==> src/rtl/if_id_pkg.sv <==
// Shared definitions for the elastic IF/ID stage: FSM encoding, NOP default,
// RV32 field positions and the field-slicing helper.
package if_id_pkg;

    localparam int OPCODE_W = 7;
    localparam int RD_W     = 5;
    localparam int FUNC3_W  = 3;
    localparam int RS_W     = 5;
    localparam int FUNC7_W  = 7;

    localparam int OPCODE_LSB = 0;
    localparam int RD_LSB     = 7;
    localparam int FUNC3_LSB  = 12;
    localparam int RS1_LSB    = 15;
    localparam int RS2_LSB    = 20;
    localparam int FUNC7_LSB  = 25;

    localparam logic [31:0] NOP_INSTR_DEF = 32'h0000_0013;

    // Encoding doubles as the number of held entries.
    localparam logic [1:0] ST_EMPTY = 2'd0;
    localparam logic [1:0] ST_ONE   = 2'd1;
    localparam logic [1:0] ST_FULL  = 2'd2;

    typedef enum logic [1:0] {
        EMPTY = ST_EMPTY,
        ONE   = ST_ONE,
        FULL  = ST_FULL
    } state_e;

    typedef struct packed {
        logic [FUNC7_W-1:0]  func7;
        logic [RS_W-1:0]     rs2;
        logic [RS_W-1:0]     rs1;
        logic [FUNC3_W-1:0]  func3;
        logic [RD_W-1:0]     rd;
        logic [OPCODE_W-1:0] opcode;
    } fields_t;

    function automatic fields_t slice_fields(input logic [31:0] instr);
        fields_t f;
        f.opcode = instr[OPCODE_LSB +: OPCODE_W];
        f.rd     = instr[RD_LSB     +: RD_W];
        f.func3  = instr[FUNC3_LSB  +: FUNC3_W];
        f.rs1    = instr[RS1_LSB    +: RS_W];
        f.rs2    = instr[RS2_LSB    +: RS_W];
        f.func7  = instr[FUNC7_LSB  +: FUNC7_W];
        return f;
    endfunction

endpackage

==> src/rtl/if_id_slot.sv <==
// One payload entry of the IF/ID skid buffer: instruction, PCs and the decoded
// fields, all registered together so the fields always match the instruction.
module if_id_slot
    import if_id_pkg::*;
#(
    parameter int                  NB_INSTR  = 32,
    parameter int                  NB_PC     = 32,
    parameter logic [NB_INSTR-1:0] NOP_INSTR = NOP_INSTR_DEF
) (
    input  logic                clk,
    input  logic                i_rst_n,
    input  logic                load,
    input  logic                load_nop,
    input  logic [NB_INSTR-1:0] d_instr,
    input  logic [NB_PC-1:0]    d_pc,
    input  logic [NB_PC-1:0]    d_pc_next,
    input  fields_t             d_fields,
    output logic [NB_INSTR-1:0] q_instr,
    output logic [NB_PC-1:0]    q_pc,
    output logic [NB_PC-1:0]    q_pc_next,
    output fields_t             q_fields
);

    localparam fields_t NOP_FIELDS = slice_fields(NOP_INSTR);

    logic [NB_INSTR-1:0] instr_reg;
    logic [NB_PC-1:0]    pc_reg;
    logic [NB_PC-1:0]    pc_next_reg;
    fields_t             fields_reg;

    always_ff @(posedge clk or negedge i_rst_n) begin
        if (!i_rst_n) begin
            instr_reg   <= NOP_INSTR;
            pc_reg      <= '0;
            pc_next_reg <= '0;
            fields_reg  <= NOP_FIELDS;
        end else if (load_nop) begin
            instr_reg   <= NOP_INSTR;
            pc_reg      <= '0;
            pc_next_reg <= '0;
            fields_reg  <= NOP_FIELDS;
        end else if (load) begin
            instr_reg   <= d_instr;
            pc_reg      <= d_pc;
            pc_next_reg <= d_pc_next;
            fields_reg  <= d_fields;
        end
    end

    assign q_instr   = instr_reg;
    assign q_pc      = pc_reg;
    assign q_pc_next = pc_next_reg;
    assign q_fields  = fields_reg;

endmodule

==> src/rtl/if_id_skid_reg.sv <==
// Elastic IF/ID stage: 2-entry skid buffer (head + skid slot) with a registered
// ready, single-cycle flush and a saturating back-pressure stall counter.
module if_id_skid_reg
    import if_id_pkg::*;
#(
    parameter int                  NB_INSTR  = 32,
    parameter int                  NB_PC     = 32,
    parameter int                  NB_CNT    = 16,
    parameter logic [NB_INSTR-1:0] NOP_INSTR = NOP_INSTR_DEF
) (
    input  logic                clk,
    input  logic                i_rst_n,
    input  logic                i_valid,
    output logic                o_ready,
    input  logic [NB_INSTR-1:0] i_instr,
    input  logic [NB_PC-1:0]    i_pc,
    input  logic [NB_PC-1:0]    i_pc_next,
    input  logic                i_flush,
    input  logic                i_cnt_clr,
    output logic                o_valid,
    input  logic                i_ready,
    output logic [NB_PC-1:0]    o_pc,
    output logic [NB_PC-1:0]    o_pc_next,
    output logic [NB_INSTR-1:0] o_instr,
    output logic [6:0]          o_opcode,
    output logic [4:0]          o_rd_addr,
    output logic [2:0]          o_func3,
    output logic [4:0]          o_rs1_addr,
    output logic [4:0]          o_rs2_addr,
    output logic [6:0]          o_func7,
    output logic [1:0]          o_occupancy,
    output logic [NB_CNT-1:0]   o_stall_cnt
);

    localparam int HEAD = 0;
    localparam int SKID = 1;

    state_e              state_reg, state_next;
    logic                ready_reg;
    logic [NB_CNT-1:0]   cnt_reg;

    logic                in_xfer, out_xfer;
    logic                head_load, head_nop, head_from_skid, skid_load;
    fields_t             in_fields;

    logic                slot_load     [2];
    logic                slot_nop      [2];
    logic [NB_INSTR-1:0] slot_d_instr  [2];
    logic [NB_PC-1:0]    slot_d_pc     [2];
    logic [NB_PC-1:0]    slot_d_pc_nx  [2];
    fields_t             slot_d_fields [2];
    logic [NB_INSTR-1:0] slot_q_instr  [2];
    logic [NB_PC-1:0]    slot_q_pc     [2];
    logic [NB_PC-1:0]    slot_q_pc_nx  [2];
    fields_t             slot_q_fields [2];

    assign o_valid  = (state_reg != EMPTY);
    assign o_ready  = ready_reg;
    assign in_xfer  = i_valid & ready_reg;
    assign out_xfer = o_valid & i_ready;
    assign in_fields = slice_fields(i_instr);

    always_comb begin
        state_next     = state_reg;
        head_load      = 1'b0;
        head_nop       = 1'b0;
        head_from_skid = 1'b0;
        skid_load      = 1'b0;
        if (i_flush) begin
            state_next = EMPTY;
            head_nop   = 1'b1;
        end else begin
            case (state_reg)
                EMPTY: begin
                    if (in_xfer) begin
                        head_load  = 1'b1;
                        state_next = ONE;
                    end
                end
                ONE: begin
                    if (in_xfer && out_xfer) begin
                        head_load = 1'b1;
                    end else if (in_xfer) begin
                        skid_load  = 1'b1;
                        state_next = FULL;
                    end else if (out_xfer) begin
                        head_nop   = 1'b1;
                        state_next = EMPTY;
                    end
                end
                FULL: begin
                    if (out_xfer) begin
                        head_load      = 1'b1;
                        head_from_skid = 1'b1;
                        state_next     = ONE;
                    end
                end
                default: begin
                    head_nop   = 1'b1;
                    state_next = EMPTY;
                end
            endcase
        end
    end

    // Ready is derived from the next state so it never depends on i_ready combinationally.
    always_ff @(posedge clk or negedge i_rst_n) begin
        if (!i_rst_n) begin
            state_reg <= EMPTY;
            ready_reg <= 1'b1;
        end else begin
            state_reg <= state_next;
            ready_reg <= (state_next != FULL);
        end
    end

    always_ff @(posedge clk or negedge i_rst_n) begin
        if (!i_rst_n) begin
            cnt_reg <= '0;
        end else if (i_cnt_clr) begin
            cnt_reg <= '0;
        end else if (o_valid && !i_ready && (cnt_reg != {NB_CNT{1'b1}})) begin
            cnt_reg <= cnt_reg + 1'b1;
        end
    end

    assign slot_load[HEAD]     = head_load;
    assign slot_nop[HEAD]      = head_nop;
    assign slot_d_instr[HEAD]  = head_from_skid ? slot_q_instr[SKID]  : i_instr;
    assign slot_d_pc[HEAD]     = head_from_skid ? slot_q_pc[SKID]     : i_pc;
    assign slot_d_pc_nx[HEAD]  = head_from_skid ? slot_q_pc_nx[SKID]  : i_pc_next;
    assign slot_d_fields[HEAD] = head_from_skid ? slot_q_fields[SKID] : in_fields;

    assign slot_load[SKID]     = skid_load;
    assign slot_nop[SKID]      = 1'b0;
    assign slot_d_instr[SKID]  = i_instr;
    assign slot_d_pc[SKID]     = i_pc;
    assign slot_d_pc_nx[SKID]  = i_pc_next;
    assign slot_d_fields[SKID] = in_fields;

    generate
        for (genvar gi = 0; gi < 2; gi++) begin : g_slot
            if_id_slot #(
                .NB_INSTR  (NB_INSTR),
                .NB_PC     (NB_PC),
                .NOP_INSTR (NOP_INSTR)
            ) u_slot (
                .clk       (clk),
                .i_rst_n   (i_rst_n),
                .load      (slot_load[gi]),
                .load_nop  (slot_nop[gi]),
                .d_instr   (slot_d_instr[gi]),
                .d_pc      (slot_d_pc[gi]),
                .d_pc_next (slot_d_pc_nx[gi]),
                .d_fields  (slot_d_fields[gi]),
                .q_instr   (slot_q_instr[gi]),
                .q_pc      (slot_q_pc[gi]),
                .q_pc_next (slot_q_pc_nx[gi]),
                .q_fields  (slot_q_fields[gi])
            );
        end
    endgenerate

    assign o_instr     = slot_q_instr[HEAD];
    assign o_pc        = slot_q_pc[HEAD];
    assign o_pc_next   = slot_q_pc_nx[HEAD];
    assign o_opcode    = slot_q_fields[HEAD].opcode;
    assign o_rd_addr   = slot_q_fields[HEAD].rd;
    assign o_func3     = slot_q_fields[HEAD].func3;
    assign o_rs1_addr  = slot_q_fields[HEAD].rs1;
    assign o_rs2_addr  = slot_q_fields[HEAD].rs2;
    assign o_func7     = slot_q_fields[HEAD].func7;
    assign o_occupancy = state_reg;
    assign o_stall_cnt = cnt_reg;

endmodule

==> config.mk <==
export PLATFORM = ihp-sg13g2
export DESIGN_NAME = if_id_skid_reg
export DESIGN_NICKNAME = d
export VERILOG_FILES = /design/src/rtl/if_id_pkg.sv /design/src/rtl/if_id_slot.sv /design/src/rtl/if_id_skid_reg.sv
export SDC_FILE = /design/constraint.sdc
export NUM_CORES = 1
export LEC_CHECK = 0
export BUFFER_PORTS_ARGS = -buffer_cell sg13g2_buf_1
export CAP_MARGIN = 20
export CORE_UTILIZATION = 45
export DETAILED_ROUTE_END_ITERATION = 7
export PLACE_DENSITY = 0.75
export SLEW_MARGIN = 20
export SYNTH_ARGS = -nofsm -noshare
export SYNTH_HDL_FRONTEND = slang
export SYNTH_HIERARCHICAL = 1
export SYNTH_SLANG_ARGS = --single-unit
==> constraint.sdc <==
create_clock -name clk -period 2.5 [get_ports clk]
set_clock_uncertainty 0.15 [all_clocks]
set_input_delay 0.75 -clock clk [delete_from_list [all_inputs] [get_ports clk]]
set_output_delay 0.75 -clock clk [all_outputs]
set_load 0.01 [all_outputs]
==> results.py, run 1 <==
metrics = {
    "synthesis": {
        "ys_seq_area_share_pct": 50.0,
        "synth_area_mm2": 0.0269,
        "synth-xor-area-share_pct": 0,
        "synth-compound-area-share_pct": 12.6,
        "yosys.area_share.simple_pct": 18.3,
        "synth_comb_area_leader": "simple AND/OR/NAND/NOR gates",
        "ys.flop_type": "dfrbpq_1",
        "synth.yosys.warnings": 5,
        "syn_area_per_cell_um2": 19.4,
        "synthDistinctLibCells": 28,
        "ys_seq_elements": 275,
        "muxShareOfSynthArea_pct": 8.96,
        "netlist_instances": 1389,
    },
    "clock_network": {
        "htreeDepth": 3,
        "cts_made_buffers": 44,
        "cts_resized": 0,
        "clk_pin_slew_ns": 0.03,
        "cts_tree": "done",
        "cts-root-buf": "buf_8",
        "cts_setup_buffers": 0,
        "cts_num_sinks": 275,
        "clock_latency_ns": 0.31,
        "clockBufferDepth": 3,
        "cts_hold_buf": 0,
    },
    "setup_path": {
        "crit_chain": "buf_1 -> nand2b_1 -> nor2_1 -> nand2_1 -> nor2_1 -> buf_2 -> buf_2 -> buf_1 -> buf_1 -> nor2_1 -> nor3_1",
        "crit_fanout": 8,
        "crit_path_start": "i_valid",
        "worstSetupPathType": "primary input to flip-flop",
        "slowest_stage": "buf_1",
        "end_kind": "flip-flop",
        "start_kind": "primary input",
        "max_stage_delay_ns": 0.17,
        "required_ns": 2.52,
        "cp.arrival_ns": 2.03,
        "r2r_start": "o_ready",
    },
    "final_layout": {
        "n_antenna_cell": 0,
        "syn_to_final_growth_pct": 11.7,
        "final_core_util_pct": 50.9,
        "drive_gt1_share_pct": 15.7,
        "fin_area_mm2": 0.0301,
        "finalNetCount": 1897,
    },
    "timing": {
        "timing.fmax_ghz": 0.498,
        "drv_fanout": 0,
        "setup_violations": 0,
        "min_period_over_period_pct": 80.3,
        "worstMarginPinSlew_ns": 0.343,
        "hold_viol": 0,
        "min_period_ns": 2.01,
        "relSlewSlack_pct": 86.3,
        "setup-tns-final_ns": 0,
        "rsz0062_at_grt": "no",
        "drv_slew": 0,
    },
    "floorplanning": {
        "rows": 64,
        "die_w_um": 280,
        "initial_core_util_pct": 45.6,
        "dieHeight_um": 280,
        "tapCellCount": 0,
        "dieArea_mm2": 0.0782,
        "fp.coreArea_mm2": 0.0591,
        "ios": 250,
    },
    "place": {
        "placed_cell_area_mm2": 0.0280,
        "dp_hpwl_mm": 38.7,
        "port_buffers": 249,
        "finalWeightedCongestion": 0.514,
    },
    "routing": {
        "ant_nets": 0,
        "avgViaCountPerCell": 5.96,
        "wl_metal4_um": 509,
        "dr.pass1.iters": 5,
        "wl_metal3_mm": 23.2,
        "wl_per_cell_um": 28.1,
        "drc": 0,
        "postRouteWirelength_mm": 50.6,
        "vias": 10720,
        "metal2_length_mm": 26.8,
        "drt_iter0_markers": 389,
    },
    "pwr": {
        "cellPowerDensity_mw_per_mm2": 364,
        "leakage_nw": 2000,
        "ir_worst_vdd_mv": 5.04,
    },
    "grt": {
        "grt_pass1_vias": 11514,
        "grtUsageTotal_pct": 8.28,
        "gr-usage-metal3_pct": 13.9,
        "antenna_found_initial": 0,
        "grt_overflow": 0,
        "grt.busiest_layer": "Metal2",
        "grt_max_degree": 101,
        "grt_pass1_wl_mm": 77.7,
        "grt.metal4_usage_pct": 0,
        "use_metal2_pct": 19.7,
    },
    "job": {
        "drv_cap": 0,
    },
    "outcome": {
        "run_status": "complete, no violations",
    },
    "worst_hold_path": {
        "hp-class": "flip-flop to flip-flop",
        "hold_start": "g_slot[0].u_slot/q_instr[25]",
    },
}
[per-stage QoR]
stage | power [mW] | hold slack, ns | setup WS (ns) | instances
after floorplan | 6.82 | 0.132 | 0.615 | 1390
after global placement | 7.00 | 0.142 | 0.293 | 1746
after detailed placement | 7.01 | 0.145 | 0.118 | 1749
after CTS | 11.0 | 0.154 | 0.459 | 1799
after global routing | 11.2 | 0.168 | 0.332 | 1799
final | 11.0 | 0.151 | 0.493 | 1799
[worst max-delay path, delay by kind of cell]
kind / cells / cell delay, ns
buffers and inverters: 5 / 0.66
AND/OR/NAND/NOR: 6 / 0.61
[routing by layer]
layer	share of wire, %	vias to the layer above
Metal2	53	4976
Metal1	-	5644
Metal5	0	-
Metal3	46	100
Metal4	1.0	0
[cell usage in the layout, fill, tap and decap left out, drive strengths merged, types with 2 or more instances in the layout]
master / netlist / layout
buf: 103 / 512
dfrbpq: 275 / 275
a21oi: 257 / 257
nand2: 251 / 251
nand2b: 246 / 246
mux2: 133 / 133
nor2: 27 / 27
inv: 24 / 24
nor3: 22 / 22
and2: 16 / 16
o21ai: 6 / 6
nand3: 6 / 6
nor2b: 5 / 5
nand4: 5 / 5
and4: 5 / 5
a221oi: 2 / 2
tielo: 1 / 2
nor4: 2 / 2
[cell families (layout without fill, tap and decap cells)]
logic type / after synthesis / after routing
mux: 133 / 133
compound gates: 266 / 266
simple gates: 587 / 587
flops: 275 / 275
other cells: 1 / 2
buf+inv: 127 / 536
[where the power goes]
| part | internal, mW | switching, mW |
|---|---|---|
| Combinational | 0.327 | 0.432 |
| Sequential | 6.16 | 0.0557 |
| Clock | 2.64 | 1.35 |
| Total | 9.12 | 1.83 |
[cell type report]
cell class / count / area, um^2
Timing Repair Buffer: 462 / 3650
Fill cell: 3252 / 29000
Clock buffer: 50 / 2070
Tie cell: 2 / 14.5
Inverter: 24 / 131
Sequential cell: 275 / 13500
Multi-Input combinational cell: 986 / 10700
[Yosys cell counts, types with 24 or more instances]
master,number,area (um^2)
inv_1,24,131
a21oi_1,77,699
nand2_1,251,1820
buf_8,38,896
nand2b_1,246,2230
dfrbpq_1,275,13500
buf_2,30,272
a21oi_2,180,2610
buf_16,30,1360
nor2_1,27,196
mux2_1,133,2410
[sequential cells by signal (all words and copies together) (netlist names)]
name and cells:
g_slot.u_slot/q_fields 64, g_slot.u_slot/q_instr 64, g_slot.u_slot/q_pc 64, g_slot.u_slot/q_pc_next 64
o_stall_cnt 16, o_occupancy 2, o_ready 1
[final timing paths]
path	to	slack (ns)	cells after the start
worst max-delay path	g_slot[1].u_slot/q_instr[0]	0.49	11
worst min-delay path	g_slot[0].u_slot/q_instr[25]	0.15	2
worst max register to register	g_slot[1].u_slot/q_instr[0]	0.79	10
worst min register to register	g_slot[0].u_slot/q_instr[25]	0.15	2
max in group asynchronous	g_slot[0].u_slot/q_pc_next[2]	0.76	5
min in group asynchronous	g_slot[0].u_slot/q_instr[28]	0.86	2
(Power assumes the default switching activity.)
==> run 2: changes to the inputs <==
Clock period 2.5 ns to 2.1 ns, I/O delays scaled along.
==> run 2 against run 1 <==
Critical path type unchanged; routed wire length grew 1.6%; non-clock buffer count increased by 1; highest routed layer unchanged; first-iteration DRC count increased by 23%; combinational power increased by 26%; count of clock-buffer cells in the layout did not move.
==> results.py, run 2 (synthesis results as in run 1) <==
metrics = {
    "timing": {
        "setup_violations": 0,
        "min_period_over_period_pct": 88.0,
        "setup_slack_ns": 0.252,
        "drv_slew": 0,
        "rsz0062_at_grt": "no",
        "relSlewSlack_pct": 86.6,
        "worstMarginPinSlew_ns": 0.336,
        "setup-tns-final_ns": 0,
        "hold_viol": 0,
        "drv_fanout": 0,
        "timing.fmax_ghz": 0.541,
        "min_period_ns": 1.85,
    },
    "floorplanning": {
        "initial_core_util_pct": 45.6,
        "rows": 64,
        "dieArea_mm2": 0.0782,
        "dieHeight_um": 280,
        "tapCellCount": 0,
        "fp.coreArea_mm2": 0.0591,
        "ios": 250,
        "die_w_um": 280,
    },
    "pwr": {
        "leakage_nw": 2000,
        "cellPowerDensity_mw_per_mm2": 430,
        "ir_worst_vdd_mv": 6.18,
    },
    "final_layout": {
        "finalNetCount": 1898,
        "syn_to_final_growth_pct": 13.1,
        "final_cell_mix": "buf_1, dfrbpq_1, nand2_1, nand2b_1, a21oi_2",
        "n_antenna_cell": 0,
        "layout_commonest_cell": "buf_1",
        "fillCellCount": 3218,
        "drive_gt1_share_pct": 17.5,
    },
    "grt": {
        "antenna_found_initial": 0,
        "grt_max_degree": 101,
        "grtUsageTotal_pct": 8.52,
        "grt_overflow": 0,
        "grt_pass1_vias": 11557,
        "grt_pass1_wl_mm": 79.7,
    },
    "clock_network": {
        "cts_made_buffers": 44,
        "cts_hold_buf": 0,
        "cts-root-buf": "buf_8",
        "clk_pin_slew_ns": 0.03,
        "clock_latency_ns": 0.31,
        "cts_tree": "done",
        "cts_num_sinks": 275,
        "htreeDepth": 3,
        "cts_setup_buffers": 0,
        "cts_resized": 0,
        "clockBufferDepth": 3,
    },
    "routing": {
        "dr.pass1.iters": 4,
        "drt_iter0_markers": 480,
        "vias": 10780,
        "postRouteWirelength_mm": 51.4,
        "ant_nets": 0,
        "drc": 0,
        "wl_per_cell_um": 28.5,
        "avgViaCountPerCell": 5.99,
    },
    "setup_path": {
        "end_kind": "flip-flop",
        "start_kind": "primary input",
        "crit_fanout": 8,
        "required_ns": 2.12,
        "worstSetupPathType": "primary input to flip-flop",
        "cp.arrival_ns": 1.87,
    },
    "place": {
        "port_buffers": 249,
        "dp_hpwl_mm": 39.3,
        "dp_slack_ns": -0.0371,
        "finalWeightedCongestion": 0.515,
    },
    "outcome": {
        "run_status": "complete, no violations",
    },
    "job": {
        "drv_cap": 0,
    },
    "worst_hold_path": {
        "hp-class": "flip-flop to flip-flop",
    },
}
## run 2: cell count changes in the layout (fill, tap and decap cells not counted)
| cell | previous run | this run |
|---|---|---|
| buf_16 | 41 | 42 |
| buf_1 | 416 | 385 |
| buf_2 | 28 | 39 |
| buf_4 | 5 | 7 |
| buf_8 | 22 | 40 |
## run 2: area by class of cell
cell class | instances | area [um^2] | share of cell area (%)
tie cells | 2 | 14.5 | 0.0477
inverters | 24 | 131 | 0.429
multi-input cells | 986 | 10700 | 35.3
clock buffers | 50 | 2070 | 6.80
repair buffers | 463 | 4030 | 13.2
flip-flops and latches | 275 | 13500 | 44.2
## run 2: final timing paths
kind	depth (start not counted)	start	slack [ns]	endpoint
min	2	g_slot[1].u_slot/q_instr[19]	0.15	g_slot[1].u_slot/q_instr[19]
max	10	i_valid	0.25	g_slot[0].u_slot/q_instr[23]
min reg2reg	2	g_slot[1].u_slot/q_instr[19]	0.15	g_slot[1].u_slot/q_instr[19]
max in group asynchronous	4	i_rst_n	0.77	g_slot[0].u_slot/q_fields[16]
max reg2reg	9	o_ready	0.44	g_slot[0].u_slot/q_instr[23]
min in group asynchronous	2	i_rst_n	0.49	g_slot[0].u_slot/q_pc_next[12]
## run 2: layer usage
metal / global-route usage, % / vias up / wire [um]
Metal5: 0 / - / 0
Metal4: 0 / 0 / 843
Metal3: 13.9 / 119 / 23200
Metal2: 20.8 / 5018 / 27300
Metal1: - / 5643 / -
## run 2: stage by stage
stage / power (mW) / instances / instance area (um^2) / hold slack [ns] / utilization (%)
2_1_floorplan: 8.12 / 1390 / 26900 / 0.132 / -
3_3_place_gp: 8.38 / 1747 / 28400 / 0.141 / 48.0
3_5_place_dp: 8.40 / 1750 / 28400 / 0.146 / 48.0
4_1_cts: 13.1 / 1800 / 30500 / 0.154 / 51.5
5_1_grt: 13.4 / 1800 / 30500 / 0.164 / 51.5
6_report: 13.1 / 1800 / 30500 / 0.154 / 51.5
## run 2: report_power, final
group          internal, mW  total [mW]  switching [mW]
Combinational         0.430       0.953           0.522
Sequential             7.33        7.40          0.0668
Clock                  3.14        4.74            1.60
Total                  10.9        13.1            2.19
## run 2: critical path, cell delays in order
cell and delay (ns):
buf_1 0.05, nand2b_1 0.10, nor2_1 0.15, o21ai_1 0.12
a21oi_1 0.17, buf_4 0.17, buf_4 0.12, buf_1 0.14
nand2b_1 0.11, a21oi_1 0.09
==> run 3: changes to the inputs <==
Settings changed: CORE_ASPECT_RATIO from default to 1.4.
==> run 3 against run 2 <==
Non-clock buffer count up 12; combinational power about the same; critical path type unchanged; highest routed layer unchanged; sequential power is essentially flat; register-to-register slack worse by 0.09 ns; final area is 0.73% higher; via count rose by 2.7%.
==> results.py, run 3 (synthesis results as in run 1) <==
metrics = {
    "grt": {
        "grt_overflow": 0,
        "grt_max_degree": 101,
        "grtUsageTotal_pct": 8.72,
        "antenna_found_initial": 0,
        "grt_pass1_vias": 11563,
        "grt_pass1_wl_mm": 81.0,
    },
    "setup_path": {
        "r2r_start": "o_ready",
        "cp.arrival_ns": 1.96,
        "start_kind": "primary input",
        "crit_path_start": "i_valid",
        "crit_fanout": 8,
        "worstSetupPathType": "primary input to flip-flop",
        "required_ns": 2.10,
        "end_kind": "flip-flop",
    },
    "final_layout": {
        "layout_commonest_cell": "buf_1",
        "final_core_util_pct": 51.7,
        "drive_gt1_share_pct": 17.7,
        "syn_to_final_growth_pct": 13.9,
        "fin_area_mm2": 0.0307,
        "n_antenna_cell": 0,
        "finalNetCount": 1910,
        "final_cell_mix": "buf_1, dfrbpq_1, nand2_1, nand2b_1, a21oi_2",
    },
    "timing": {
        "hold_viol": 0,
        "min_period_ns": 1.97,
        "min_period_over_period_pct": 93.7,
        "worstMarginPinSlew_ns": 0.328,
        "drv_fanout": 0,
        "setup_violations": 0,
        "drv_slew": 0,
        "rsz0062_at_grt": "no",
        "relSlewSlack_pct": 86.9,
        "timing.fmax_ghz": 0.508,
    },
    "place": {
        "finalWeightedCongestion": 0.501,
        "dp_hpwl_mm": 39.9,
        "port_buffers": 249,
        "placed_cell_area_mm2": 0.0284,
    },
    "clock_network": {
        "htreeDepth": 3,
        "cts_made_buffers": 44,
        "cts-root-buf": "buf_16",
        "cts_tree": "done",
        "cts_num_sinks": 275,
        "clockBufferDepth": 3,
        "clk_pin_slew_ns": 0.02,
        "clock_latency_ns": 0.27,
        "cts_hold_buf": 0,
        "cts_resized": 0,
        "cts_setup_buffers": 0,
    },
    "worst_hold_path": {
        "hp-class": "flip-flop to flip-flop",
        "hold_start": "g_slot[0].u_slot/q_instr[13]",
    },
    "floorplanning": {
        "ios": 250,
        "dieArea_mm2": 0.0785,
        "tapCellCount": 0,
        "fp.coreArea_mm2": 0.0593,
        "die_w_um": 242,
        "rows": 76,
        "dieHeight_um": 324,
        "initial_core_util_pct": 45.4,
    },
    "pwr": {
        "ir_worst_vdd_mv": 8.56,
        "leakage_nw": 2000,
        "cellPowerDensity_mw_per_mm2": 439,
    },
    "routing": {
        "ant_nets": 0,
        "postRouteWirelength_mm": 51.9,
        "avgViaCountPerCell": 6.11,
        "dr.pass1.iters": 5,
        "vias": 11068,
        "wl_per_cell_um": 28.6,
        "drt_iter0_markers": 524,
        "drc": 0,
    },
    "job": {
        "drv_cap": 0,
    },
    "outcome": {
        "run_status": "complete, no violations",
    },
}
[run 3: layout make-up]
type	instances	area (um^2)
timing repair buffer	475	4050
tie	2	14.5
clock buffer	50	2270
multi-input combinational	986	10700
fill	3182	28600
sequential	275	13500
inverter	24	131
[run 3: worst paths after layout]
kind                       cells after the start                      endpoint  slack [ns]
min in group asynchronous                      2      g_slot[1].u_slot/q_pc[4]        0.72
min reg2reg                                    2  g_slot[0].u_slot/q_instr[13]        0.15
max                                           12      g_slot[0].u_slot/q_pc[2]        0.13
min                                            2  g_slot[0].u_slot/q_instr[13]        0.15
max reg2reg                                   11      g_slot[0].u_slot/q_pc[2]        0.35
max in group asynchronous                      5     g_slot[1].u_slot/q_pc[29]        0.58
[run 3: through the flow]
step           setup TNS [ns]  hold WS, ns  worst slack (ns)  instances  total power, mW
2_1_floorplan               0        0.132             0.335       1390             8.12
3_3_place_gp                0        0.140            0.0395       1756             8.37
3_5_place_dp            -3.07        0.140            -0.233       1762             8.40
4_1_cts                     0        0.153            0.0520       1812             13.5
5_1_grt                     0        0.167            0.0256       1812             13.8
6_report                    0        0.150             0.132       1812             13.5
[run 3: metal layers]
layer,wire length [um],global-route usage (%)
Metal5,0,0
Metal4,1630,0.169
Metal3,21200,12.6
Metal2,29000,23.1
[run 3: report_power, final]
| group | internal [mW] | switching [mW] |
|---|---|---|
| Clock | 3.46 | 1.65 |
| Sequential | 7.33 | 0.0649 |
| Combinational | 0.423 | 0.530 |
[run 3: worst max-delay path: stages]
cell      delay [ns]
buf_1           0.05
nand2b_1        0.10
nor2_1          0.13
o21ai_1         0.11
a21oi_1         0.12
buf_8           0.14
buf_16          0.08
buf_2           0.14
buf_2           0.11
buf_1           0.16
nand2b_1        0.13
a21oi_2         0.06
